--- config.mk ---
export PLATFORM = ihp-sg13g2
export DESIGN_NAME = sram_frame_reader
export DESIGN_NICKNAME = d
export VERILOG_FILES = /design/src/rtl/vga_sram_pkg.sv /design/src/rtl/sync_fifo_sa.sv /design/src/rtl/sram_frame_reader.sv
export SDC_FILE = /design/constraint.sdc
export NUM_CORES = 1
export LEC_CHECK = 0
export BUFFER_PORTS_ARGS = -buffer_cell sg13g2_buf_2
export CORE_MARGIN = 22
export CORE_UTILIZATION = 48
export DETAILED_ROUTE_END_ITERATION = 7
export PLACE_DENSITY = 0.67
export SYNTH_ARGS = -nofsm -noshare
export SYNTH_HDL_FRONTEND = slang
export SYNTH_SLANG_ARGS = --single-unit
--- constraint.sdc ---
create_clock -name clk -period 3.8 [get_ports clk]
set_clock_uncertainty 0.15 [all_clocks]
set_input_delay 0.38 -clock clk [delete_from_list [all_inputs] [get_ports clk]]
set_output_delay 0.38 -clock clk [all_outputs]
set_load 0.01 [all_outputs]
--- src/rtl/vga_sram_pkg.sv ---
// Shared SRAM/VGA definitions: bus widths, reader state encoding and default frame geometry.
package vga_sram_pkg;

  localparam int SRAM_ADDR_W = 19;
  localparam int SRAM_DATA_W = 16;

  localparam int FRAME_W_DEFAULT     = 320;
  localparam int FRAME_H_DEFAULT     = 240;
  localparam int FRAME_WORDS_DEFAULT = FRAME_W_DEFAULT * FRAME_H_DEFAULT;

  typedef enum logic [1:0] {
    ST_IDLE  = 2'd0,
    ST_FETCH = 2'd1,
    ST_DRAIN = 2'd2
  } rd_state_t;

endpackage

--- src/rtl/sync_fifo_sa.sv ---
// Show-ahead synchronous FIFO: head word is visible whenever the FIFO is not empty.
module sync_fifo_sa #(
  parameter int WIDTH = 16,
  parameter int DEPTH = 16,
  localparam int AW = $clog2(DEPTH),
  localparam int CW = AW + 1
) (
  input  logic             clk,
  input  logic             rst_n,
  input  logic             flush,
  input  logic             push,
  input  logic [WIDTH-1:0] push_data,
  input  logic             pop,
  output logic [WIDTH-1:0] head,
  output logic             empty,
  output logic             full,
  output logic [CW-1:0]    count
);

  logic [WIDTH-1:0] mem [DEPTH];
  logic [AW-1:0]    wr_ptr;
  logic [AW-1:0]    rd_ptr;
  logic             do_push;
  logic             do_pop;

  assign empty   = (count == '0);
  assign full    = (count == CW'(DEPTH));
  assign do_pop  = pop & ~empty;
  assign do_push = push & (~full | do_pop);
  // Head reads as zero while empty so downstream never sees stale words.
  assign head    = empty ? '0 : mem[rd_ptr];

  always_ff @(posedge clk) begin
    if (do_push && !flush) mem[wr_ptr] <= push_data;
  end

  always_ff @(posedge clk or negedge rst_n) begin
    if (!rst_n) begin
      wr_ptr <= '0;
      rd_ptr <= '0;
      count  <= '0;
    end else if (flush) begin
      wr_ptr <= '0;
      rd_ptr <= '0;
      count  <= '0;
    end else begin
      if (do_push) wr_ptr <= wr_ptr + AW'(1);
      if (do_pop)  rd_ptr <= rd_ptr + AW'(1);
      count <= count + CW'(do_push) - CW'(do_pop);
    end
  end

endmodule

--- src/rtl/sram_frame_reader.sv ---
// Streams one frame of pixel words from SRAM into a show-ahead FIFO feeding the VGA pipeline.
module sram_frame_reader
  import vga_sram_pkg::*;
#(
  parameter logic [SRAM_ADDR_W-1:0] BASE_ADDR   = '0,
  parameter int                     FRAME_WORDS = FRAME_WORDS_DEFAULT,
  parameter int                     RD_LATENCY  = 2,
  parameter int                     FIFO_DEPTH  = 16
) (
  input  logic                   clk,
  input  logic                   rst_n,
  input  logic                   frame_start,
  input  logic                   rd_gnt,
  output logic                   rd_req,
  output logic [SRAM_ADDR_W-1:0] read_addr,
  input  logic [SRAM_DATA_W-1:0] read_data,
  output logic                   pix_valid,
  input  logic                   pix_ready,
  output logic [SRAM_DATA_W-1:0] pix_data,
  output logic                   frame_done,
  output logic                   underflow,
  output rd_state_t              dbg_state
);

  localparam int CNT_W  = SRAM_ADDR_W + 1;
  localparam int FCNT_W = $clog2(FIFO_DEPTH) + 1;
  localparam logic [CNT_W-1:0] FRAME_WORDS_C = CNT_W'(FRAME_WORDS);

  // Handshakes: a read transfers when rd_req & rd_gnt are both high at a clock
  // edge; a pixel transfers when pix_valid & pix_ready are both high at an edge.
  rd_state_t             state;
  logic [CNT_W-1:0]      issue_cnt;
  logic [CNT_W-1:0]      pop_cnt;
  logic [RD_LATENCY-1:0] pipe;
  logic [FCNT_W-1:0]     inflight_cnt;
  logic [FCNT_W-1:0]     fifo_count;
  logic                  fifo_empty;
  logic                  fifo_full;
  logic                  accept;
  logic                  ret;
  logic                  push;
  logic                  pop;

  // Words in the FIFO plus words still in flight reserve FIFO space, so returns never overflow.
  assign rd_req     = (state == ST_FETCH) && (issue_cnt < FRAME_WORDS_C) &&
                      ((fifo_count + inflight_cnt) < FCNT_W'(FIFO_DEPTH));
  assign accept     = rd_req & rd_gnt;
  assign ret        = pipe[RD_LATENCY-1];
  assign push       = ret & ~frame_start;
  assign pix_valid  = ~fifo_empty;
  assign pop        = pix_valid & pix_ready & ~frame_start;
  assign frame_done = (state == ST_DRAIN) & pop & (pop_cnt == FRAME_WORDS_C - CNT_W'(1));
  assign dbg_state  = state;

  sync_fifo_sa #(
    .WIDTH (SRAM_DATA_W),
    .DEPTH (FIFO_DEPTH)
  ) u_fifo (
    .clk       (clk),
    .rst_n     (rst_n),
    .flush     (frame_start),
    .push      (push),
    .push_data (read_data),
    .pop       (pop),
    .head      (pix_data),
    .empty     (fifo_empty),
    .full      (fifo_full),
    .count     (fifo_count)
  );

  always_ff @(posedge clk or negedge rst_n) begin
    if (!rst_n) begin
      state        <= ST_IDLE;
      read_addr    <= BASE_ADDR;
      issue_cnt    <= '0;
      pop_cnt      <= '0;
      pipe         <= '0;
      inflight_cnt <= '0;
      underflow    <= 1'b0;
    end else begin
      if (state == ST_FETCH && pix_ready && !pix_valid) underflow <= 1'b1;
      if (frame_start) begin
        state        <= ST_FETCH;
        read_addr    <= BASE_ADDR;
        issue_cnt    <= '0;
        pop_cnt      <= '0;
        pipe         <= '0;
        inflight_cnt <= '0;
      end else begin
        for (int i = RD_LATENCY - 1; i > 0; i--) pipe[i] <= pipe[i-1];
        pipe[0]      <= accept;
        inflight_cnt <= inflight_cnt + FCNT_W'(accept) - FCNT_W'(ret);
        if (accept) begin
          read_addr <= read_addr + SRAM_ADDR_W'(1);
          issue_cnt <= issue_cnt + CNT_W'(1);
        end
        if (pop) pop_cnt <= pop_cnt + CNT_W'(1);
        case (state)
          ST_FETCH: if (accept && issue_cnt == FRAME_WORDS_C - CNT_W'(1)) state <= ST_DRAIN;
          ST_DRAIN: if (frame_done) state <= ST_IDLE;
          default:  ;
        endcase
      end
    end
  end

  fifo_no_overflow: assert property (@(posedge clk) disable iff (!rst_n)
    !(push && fifo_full && !pop));

endmodule

==> qor.csv, run 1 <==
metric,value,unit
antenna_found_initial,0,
hold_viol,0,
synthMuxAreaShare,26.81,%
synth_cells,1217,
first_global_vias,10570,
yosysWarnings,1,
clock-sinks,338,
top_usage_layer,Metal2,
fmax,0.3906,GHz
grt_usage,7.615,%
synth_top_area_cell,dfrbpq_1,
rsz0062_at_grt,no,
ys_ff_latch,338,
worst_slew_pin_slew,538.9,ps
synth_top_cells_by_area,"dfrbpq_1, mux2_1, mux4_1",
vias,9688,
antenna_left,0,
swShare,17.24,%
nets,1616,
tritoncts,done,
netlist.area_leader.share,56.04,%
clkTransAtPathRegs,30,ps
crit_arrival,2030,ps
grt_overflow,0,
num_tap_cells,0,
initialDrtViolationCount,402,
critPathTopFamily,buffers and inverters,
cts_root_buffer,buf_8,
grt.metal3_usage,12.01,%
synth_commonest_cells,"dfrbpq_1, mux2_1, nor2_1, mux4_1, buf_1",
row_count,65,
min_path_type,in2async,
crit_type,reg2out,
n_antenna_cell,0,
max_cap_viol_count,0,
p_seq_share,55.1,%
synth_compound_gate_area_share,1.381,%
r2r_slack,1540,ps
drv_fanout,0,
drc,0,
power_frac_clock,33.7,%
coreArea,0.06086,mm2
grt_util_metal4,0,%
finalPower,9142,uW
cp_max_fo,8,
postCtsSetupRepairBufs,0,
die-area,0.08533,mm2
p_sw,1576,uW
combPwrFrac,11.2,%
setup_tns,0,ps
synth_simple_gate_area_share,8.750,%
port-buffer-count,61,
slew_violations,0,
gp_congestion,0.4723,
cellPowerDensity,267.8,mW/mm2
min_period,2560,ps
die_h,292.1,um
wl,49300,um
avgSynthCellArea,24.28,um2
die_width,292.1,um
drive_gt1_share,8.130,%
cts-buffers-inserted,52,
critPathMaxStageDelay,290,ps
dp_hpwl,35900,um
synth_xor_area_share,2.505,%
fillers,3016,
status,"complete, no violations",
cts_resized,0,
initial_core_util,48.56,%
h-tree-depth,3,
path_buf_inv,4,
dr.pass1.iters,5,
synth-seq-area-share,56.04,%
fin_crit_sh,67.37,%
p_leak,1.897,uW
cp_slowest_cell,buf_1,
cts.path.max_buffers,3,
pin_count,62,
wl_per_cell,30.83,um
finalNonFillerCells,1599,
finalSetupViolations,0,
placed_cells,1541,
syn_to_final_growth,15.54,%
critPathLaunchType,flip-flop,
synth_most_common_cell,dfrbpq_1,
grt_pass1_wl,76490,um
grt_max_degree,9,
syn_area,0.02955,mm2
cp_cell_sequence,"buf_2, buf_1, buf_1, mux4_1, mux4_1, nor2b_1, buf_2",
slew_headroom,78.51,%
synthDistinctLibCells,36,
clk_latency,320,ps
ctsHoldBuffers,0,
irDropWorstVdd,5.650,mV
routed_via_density,6.059,
internal_power,7564,uW
cp-end-kind,primary output,
ys_dominant_reg_cell,dfrbpq_1,
gr-usage-metal2,19.21,%
crit_required,3270,ps
synth_comb_area_leader,multiplexers,
## flip-flops by register name, indices dropped and copies added (netlist names)
signal,cells
u_fifo.rd_ptr,4
read_addr,19
u_fifo.wr_ptr,4
underflow,1
pipe,2
u_fifo.mem,256
pop_cnt,20
inflight_cnt,5
issue_cnt,20
dbg_state,2
u_fifo.count,5
## cells in the final DEF (no fill, tap or decap), drive strengths merged, types with 12 or more instances in the layout
| cell type | n |
|---|---|
| a21oi | 20 |
| buf | 250 |
| dfrbpq | 338 |
| inv | 23 |
| mux2 | 277 |
| mux4 | 76 |
| nand2 | 38 |
| nand3 | 31 |
| nand4 | 25 |
| nor2 | 92 |
| nor2b | 35 |
| nor3 | 13 |
| nor4 | 12 |
| tiehi | 256 |
| xnor2 | 18 |
| xor2 | 33 |
## power groups by stage
stage	clock, uW	combinational, uW	sequential (uW)
floorplan	0	794	5050
global placement	0	1030	5070
detailed placement	0	1040	5080
CTS	3110	1050	5040
global route	3230	1120	5050
finish	3080	1030	5040
## worst paths after layout
check / startpoint / end / cells past startpoint
max: u_fifo.rd_ptr[0] / pix_data[0] / 7
min reg2reg: pipe[0] / pipe[1] / 1
min: rst_n / issue_cnt[8] / 1
max reg2reg: u_fifo.count[2] / u_fifo.mem[3][5] / 8
min in group clk: pipe[0] / pipe[1] / 1
max in group asynchronous: rst_n / u_fifo.rd_ptr[2] / 5
## layout make-up
cell class,instances,area [um2],share of cell area [%]
sequential,338,16560,48.50
multi-input combinational,732,11660,34.14
clock buffer,58,2435,7.132
tie,256,1858,5.442
timing repair buffer,192,1510,4.422
inverter,23,125.2,0.3667
## cells by family (layout without fill, tap and decap cells)
kind of cell,after synthesis,count (layout)
compound gates,40,40
xor+xnor,51,51
buf+inv,146,273
flops,338,338
mux,353,353
other cells,1,256
simple gates,288,288
## through the flow
step	utilization [%]	hold slack [ps]	setup slack, ps	area, um2
floorplan	-	96.36	2088	31400
global placement	52.10	99.46	1428	31710
detailed placement	52.10	109.8	1420	31710
CTS	56.10	69.61	1209	34140
global route	56.10	61.15	1102	34140
finish	56.10	102.5	1240	34140
## routing by layer
metal	vias to the layer above	wire (um)
Metal5	-	0
Metal4	0	302
Metal3	63	21300
Metal2	4449	27700
Metal1	5176	-
Power figures use the tool's default switching activity.
==> inputs of run 2 (changes only) <==
--- a/config.mk
+++ b/config.mk
@@ -9,7 +9,7 @@
 export CORE_MARGIN = 22
 export CORE_UTILIZATION = 48
 export DETAILED_ROUTE_END_ITERATION = 7
-export PLACE_DENSITY = 0.67
+export PLACE_DENSITY = 0.69
 export SYNTH_ARGS = -nofsm -noshare
 export SYNTH_HDL_FRONTEND = slang
 export SYNTH_SLANG_ARGS = --single-unit
==> constraint.sdc (replaced) <==
create_clock -name clk -period 2.33 [get_ports clk]
set_clock_uncertainty 0.15 [all_clocks]
set_input_delay 0.233 -clock clk [delete_from_list [all_inputs] [get_ports clk]]
set_output_delay 0.233 -clock clk [all_outputs]
set_load 0.01 [all_outputs]
==> qor.csv, run 2 (synthesis results as in run 1) <==
metric,value,unit
status,"complete, no violations",
finalSetupViolations,0,
holdWs,112.5,ps
row_count,65,
antenna_found_initial,0,
syn_to_final_growth,17.22,%
fin_ws,150.9,ps
clk_latency,320,ps
mostFrequentLayoutCells,"dfrbpq_1, mux2_1, tiehi",
finalPower,14950,uW
drc,0,
p_leak,1.863,uW
largest_register_ffs,256,
setup_tns,0,ps
initial_core_util,48.56,%
largestRegisters,"u_fifo.mem: 256 flops, issue_cnt: 20 flops, pop_cnt: 20 flops",
rsz0062_at_grt,no,
wl,49400,um
h-tree-depth,3,
dpl_worst_slack,210.4,ps
slew_violations,0,
fillers,3021,
crit_arrival,1800,ps
die_h,292.1,um
metal2_length,26570,um
min_period,2179,ps
cellPowerDensity,431.6,mW/mm2
dr.pass1.iters,4,
final_util,56.92,%
port-buffer-count,61,
vias,9816,
grt_overflow,0,
drv_fanout,0,
min_path_type,reg2reg,
num_tap_cells,0,
fin_crit_sh,93.52,%
postCtsSetupRepairBufs,0,
drive_gt1_share,8.841,%
first_global_vias,10690,
cts_root_buffer,buf_8,
seq_area,0.01656,mm2
grt_max_degree,9,
wl_metal3,22510,um
worst_slew_pin_slew,403.3,ps
die_width,292.1,um
multi_input_area,0.01166,mm2
fmax,0.4589,GHz
dp_hpwl,35880,um
die-area,0.08533,mm2
layout_commonest_cell,dfrbpq_1,
gp_congestion,0.4789,
cp-end-kind,primary output,
wl_metal4,319,um
grt_usage,7.513,%
grt_pass1_wl,75900,um
wl_per_cell,30.12,um
hold_viol,0,
crit_required,1950,ps
max_cap_viol_count,0,
cts.path.max_buffers,3,
cp_max_fo,8,
coreArea,0.06086,mm2
irDropWorstVdd,11.75,mV
pin_count,62,
antenna_left,0,
routed_via_density,5.985,
cts-buffers-inserted,52,
regMostFlops,u_fifo.mem,
slew_headroom,83.91,%
tritoncts,done,
critPathLaunchType,flip-flop,
nets,1657,
clkTransAtPathRegs,30,ps
initialDrtViolationCount,385,
crit_type,reg2out,
n_antenna_cell,0,
clock-sinks,338,
## run 2: repair_timing
item,in CTS,in global routing
endpoints found under the setup margin,0,5
endpoints found under the hold margin,39,0
hold buffers,16,0
resized for setup,0,2
## run 2: layout make-up
cell class / instances / share of cell area [%]
flip-flops and latches: 338 / 47.80
multi-input cells: 732 / 33.66
clock buffers: 58 / 7.029
repair buffers: 233 / 5.783
tie cells: 256 / 5.364
inverters: 23 / 0.3614
## run 2: through the flow
stage | cells | instance area [um2]
after global routing | 1640 | 34640
after global placement | 1566 | 31940
final | 1640 | 34640
after floorplan | 1472 | 31400
after CTS | 1640 | 34630
after detailed placement | 1566 | 31940
## run 2: path summary, 6_finish.rpt
check	end	slack (ps)	cells after the start	startpoint
worst min-delay path	pipe[1]	110	1	pipe[0]
worst max register to register	u_fifo.mem[3][15]	240	8	u_fifo.count[1]
worst min register to register	pipe[1]	110	1	pipe[0]
max in group asynchronous	inflight_cnt[0]	1100	4	rst_n
worst max-delay path	pix_data[4]	150	6	u_fifo.rd_ptr[0]
min in group asynchronous	read_addr[9]	380	2	rst_n
## run 2: report_power, final
group	internal, uW	switching [uW]
Sequential	8120	107
Clock	3320	1700
Combinational	928	775
## run 2: critical path: stages, from the launching register on
cell and delay [ps]:
dfrbpq_1 350, buf_1 310, buf_1 220, mux4_1 180
mux4_1 230, nor2b_1 90, buf_2 90
## run 2: routing by layer
| metal | vias to the layer above | GRT usage (%) | part of all wire (%) |
|---|---|---|---|
| Metal2 | 4489 | 17.99 | 54 |
| Metal5 | - | 0 | 0 |
| Metal4 | 0 | 0 | 0.65 |
| Metal1 | 5264 | - | - |
| Metal3 | 63 | 12.60 | 46 |
==> inputs of run 3 (changes only) <==
--- a/config.mk
+++ b/config.mk
@@ -9,7 +9,7 @@
 export CORE_MARGIN = 22
 export CORE_UTILIZATION = 48
 export DETAILED_ROUTE_END_ITERATION = 7
-export PLACE_DENSITY = 0.69
+export PLACE_DENSITY = 0.67
 export SYNTH_ARGS = -nofsm -noshare
 export SYNTH_HDL_FRONTEND = slang
 export SYNTH_SLANG_ARGS = --single-unit
==> constraint.sdc (replaced) <==
create_clock -name clk -period 2.25 [get_ports clk]
set_clock_uncertainty 0.15 [all_clocks]
set_input_delay 0.225 -clock clk [delete_from_list [all_inputs] [get_ports clk]]
set_output_delay 0.225 -clock clk [all_outputs]
set_load 0.01 [all_outputs]
==> qor.csv, run 3 (synthesis results as in run 1) <==
metric,value,unit
p_leak,1.872,uW
grt_pass1_wl,75990,um
cts-buffers-inserted,52,
crit_required,2300,ps
critPathTopFamily,simple AND/OR/NAND/NOR gates,
cp-end-kind,flip-flop,
dpl_worst_slack,154.8,ps
fin_ws,64.64,ps
initial_core_util,48.56,%
pin_count,62,
coreArea,0.06086,mm2
critPathLaunchType,flip-flop,
antenna_left,0,
slew_headroom,80.46,%
grt_usage,7.551,%
irDropWorstVdd,4.720,mV
wl_metal3,21300,um
hold_viol,0,
rsz0062_at_grt,yes,
crit_type,reg2reg,
min_path_type,in2reg,
row_count,65,
vias,9793,
die_h,292.1,um
cts_root_buffer,buf_8,
dr.pass1.iters,4,
regMostFlops,u_fifo.mem,
drv_fanout,0,
layout_commonest_cell,dfrbpq_1,
clock-sinks,338,
gp_congestion,0.4726,
mostFrequentLayoutCells,"dfrbpq_1, mux2_1, tiehi",
clkTransAtPathRegs,30,ps
finalSetupViolations,0,
slew_violations,0,
finalNonFillerCells,1641,
clk_latency,320,ps
drc,0,
final_util,56.98,%
largestRegisters,"u_fifo.mem: 256 flops, issue_cnt: 20 flops, pop_cnt: 20 flops",
dp_hpwl,36360,um
tritoncts,done,
fmax,0.4576,GHz
metal2_length,27010,um
grt_overflow,0,
min_period,2185,ps
fin_crit_sh,97.13,%
syn_to_final_growth,17.35,%
wl,49010,um
finalPower,15490,uW
num_tap_cells,0,
antenna_found_initial,0,
n_antenna_cell,0,
max_cap_viol_count,0,
die_width,292.1,um
cp_max_fo,8,
worst_slew_pin_slew,490.0,ps
cp_slowest_cell,nor2_1,
cellPowerDensity,446.6,mW/mm2
critPathMaxStageDelay,440,ps
wl_per_cell,29.87,um
status,"complete, no violations",
port-buffer-count,61,
largest_register_ffs,256,
wl_metal4,705,um
crit_arrival,2230,ps
cts.path.max_buffers,3,
first_global_vias,10750,
path_buf_inv,2,
nets,1658,
cp_cell_sequence,"buf_1, nor4_2, a21o_1, nor2_2, nand3_1, nor2_1, buf_4, mux2_1",
routed_via_density,5.968,
h-tree-depth,3,
die-area,0.08533,mm2
initialDrtViolationCount,406,
grt_max_degree,9,
placed_cells,1569,
drive_gt1_share,9.324,%
-- run 3: path summary, 6_finish.rpt --
kind	slack (ps)	to	depth (start not counted)	startpoint
worst min register to register	110	pipe[1]	1	pipe[0]
worst min-delay path	90	dbg_state[0]	3	frame_start
max in group asynchronous	960	pop_cnt[4]	5	rst_n
min in group asynchronous	350	read_addr[11]	2	rst_n
worst max-delay path	60	u_fifo.mem[15][14]	8	u_fifo.count[2]
worst max register to register	60	u_fifo.mem[15][14]	8	u_fifo.count[2]
-- run 3: what timing repair did --
action | 4_1_cts | 5_1_grt
setup buffers | 0 | 0
endpoints found under the setup margin | 0 | 8
hold endpoints to repair | 34 | 0
hold buffers | 14 | 0
resized for setup | 0 | 0
-- run 3: layout make-up --
cell class | instances | area, um2
Multi-Input combinational cell | 732 | 11660
Tie cell | 256 | 1858
Fill cell | 2988 | 26180
Inverter | 23 | 125.2
Clock buffer | 58 | 2435
Timing Repair Buffer | 234 | 2043
Sequential cell | 338 | 16560
-- run 3: through the flow --
step | setup TNS [ps] | hold slack (ps) | cell area, um2
6_report | 0 | 90.39 | 34680
5_1_grt | -78.75 | 90.58 | 34680
4_1_cts | 0 | 83.29 | 34680
3_5_place_dp | 0 | 107.3 | 32010
3_3_place_gp | 0 | 99.08 | 32010
2_1_floorplan | 0 | 96.36 | 31400
-- run 3: metal layers --
metal | global-route usage [%] | share of wire (%) | vias to the layer above
Metal5 | 0 | 0 | -
Metal4 | 0.04047 | 1.4 | 0
Metal3 | 11.94 | 43 | 128
Metal2 | 18.96 | 55 | 4390
Metal1 | - | - | 5275
-- run 3: tightest hold or removal path, stage by stage --
cell and delay (ps):
buf_2 100, nor2_1 90, nor2b_1 70
-- run 3: power by group --
part	total [uW]	switching, uW	internal [uW]
logic	1780	802	978
clock network	5190	1750	3440
registers	8520	111	8410
total	15500	2660	12800
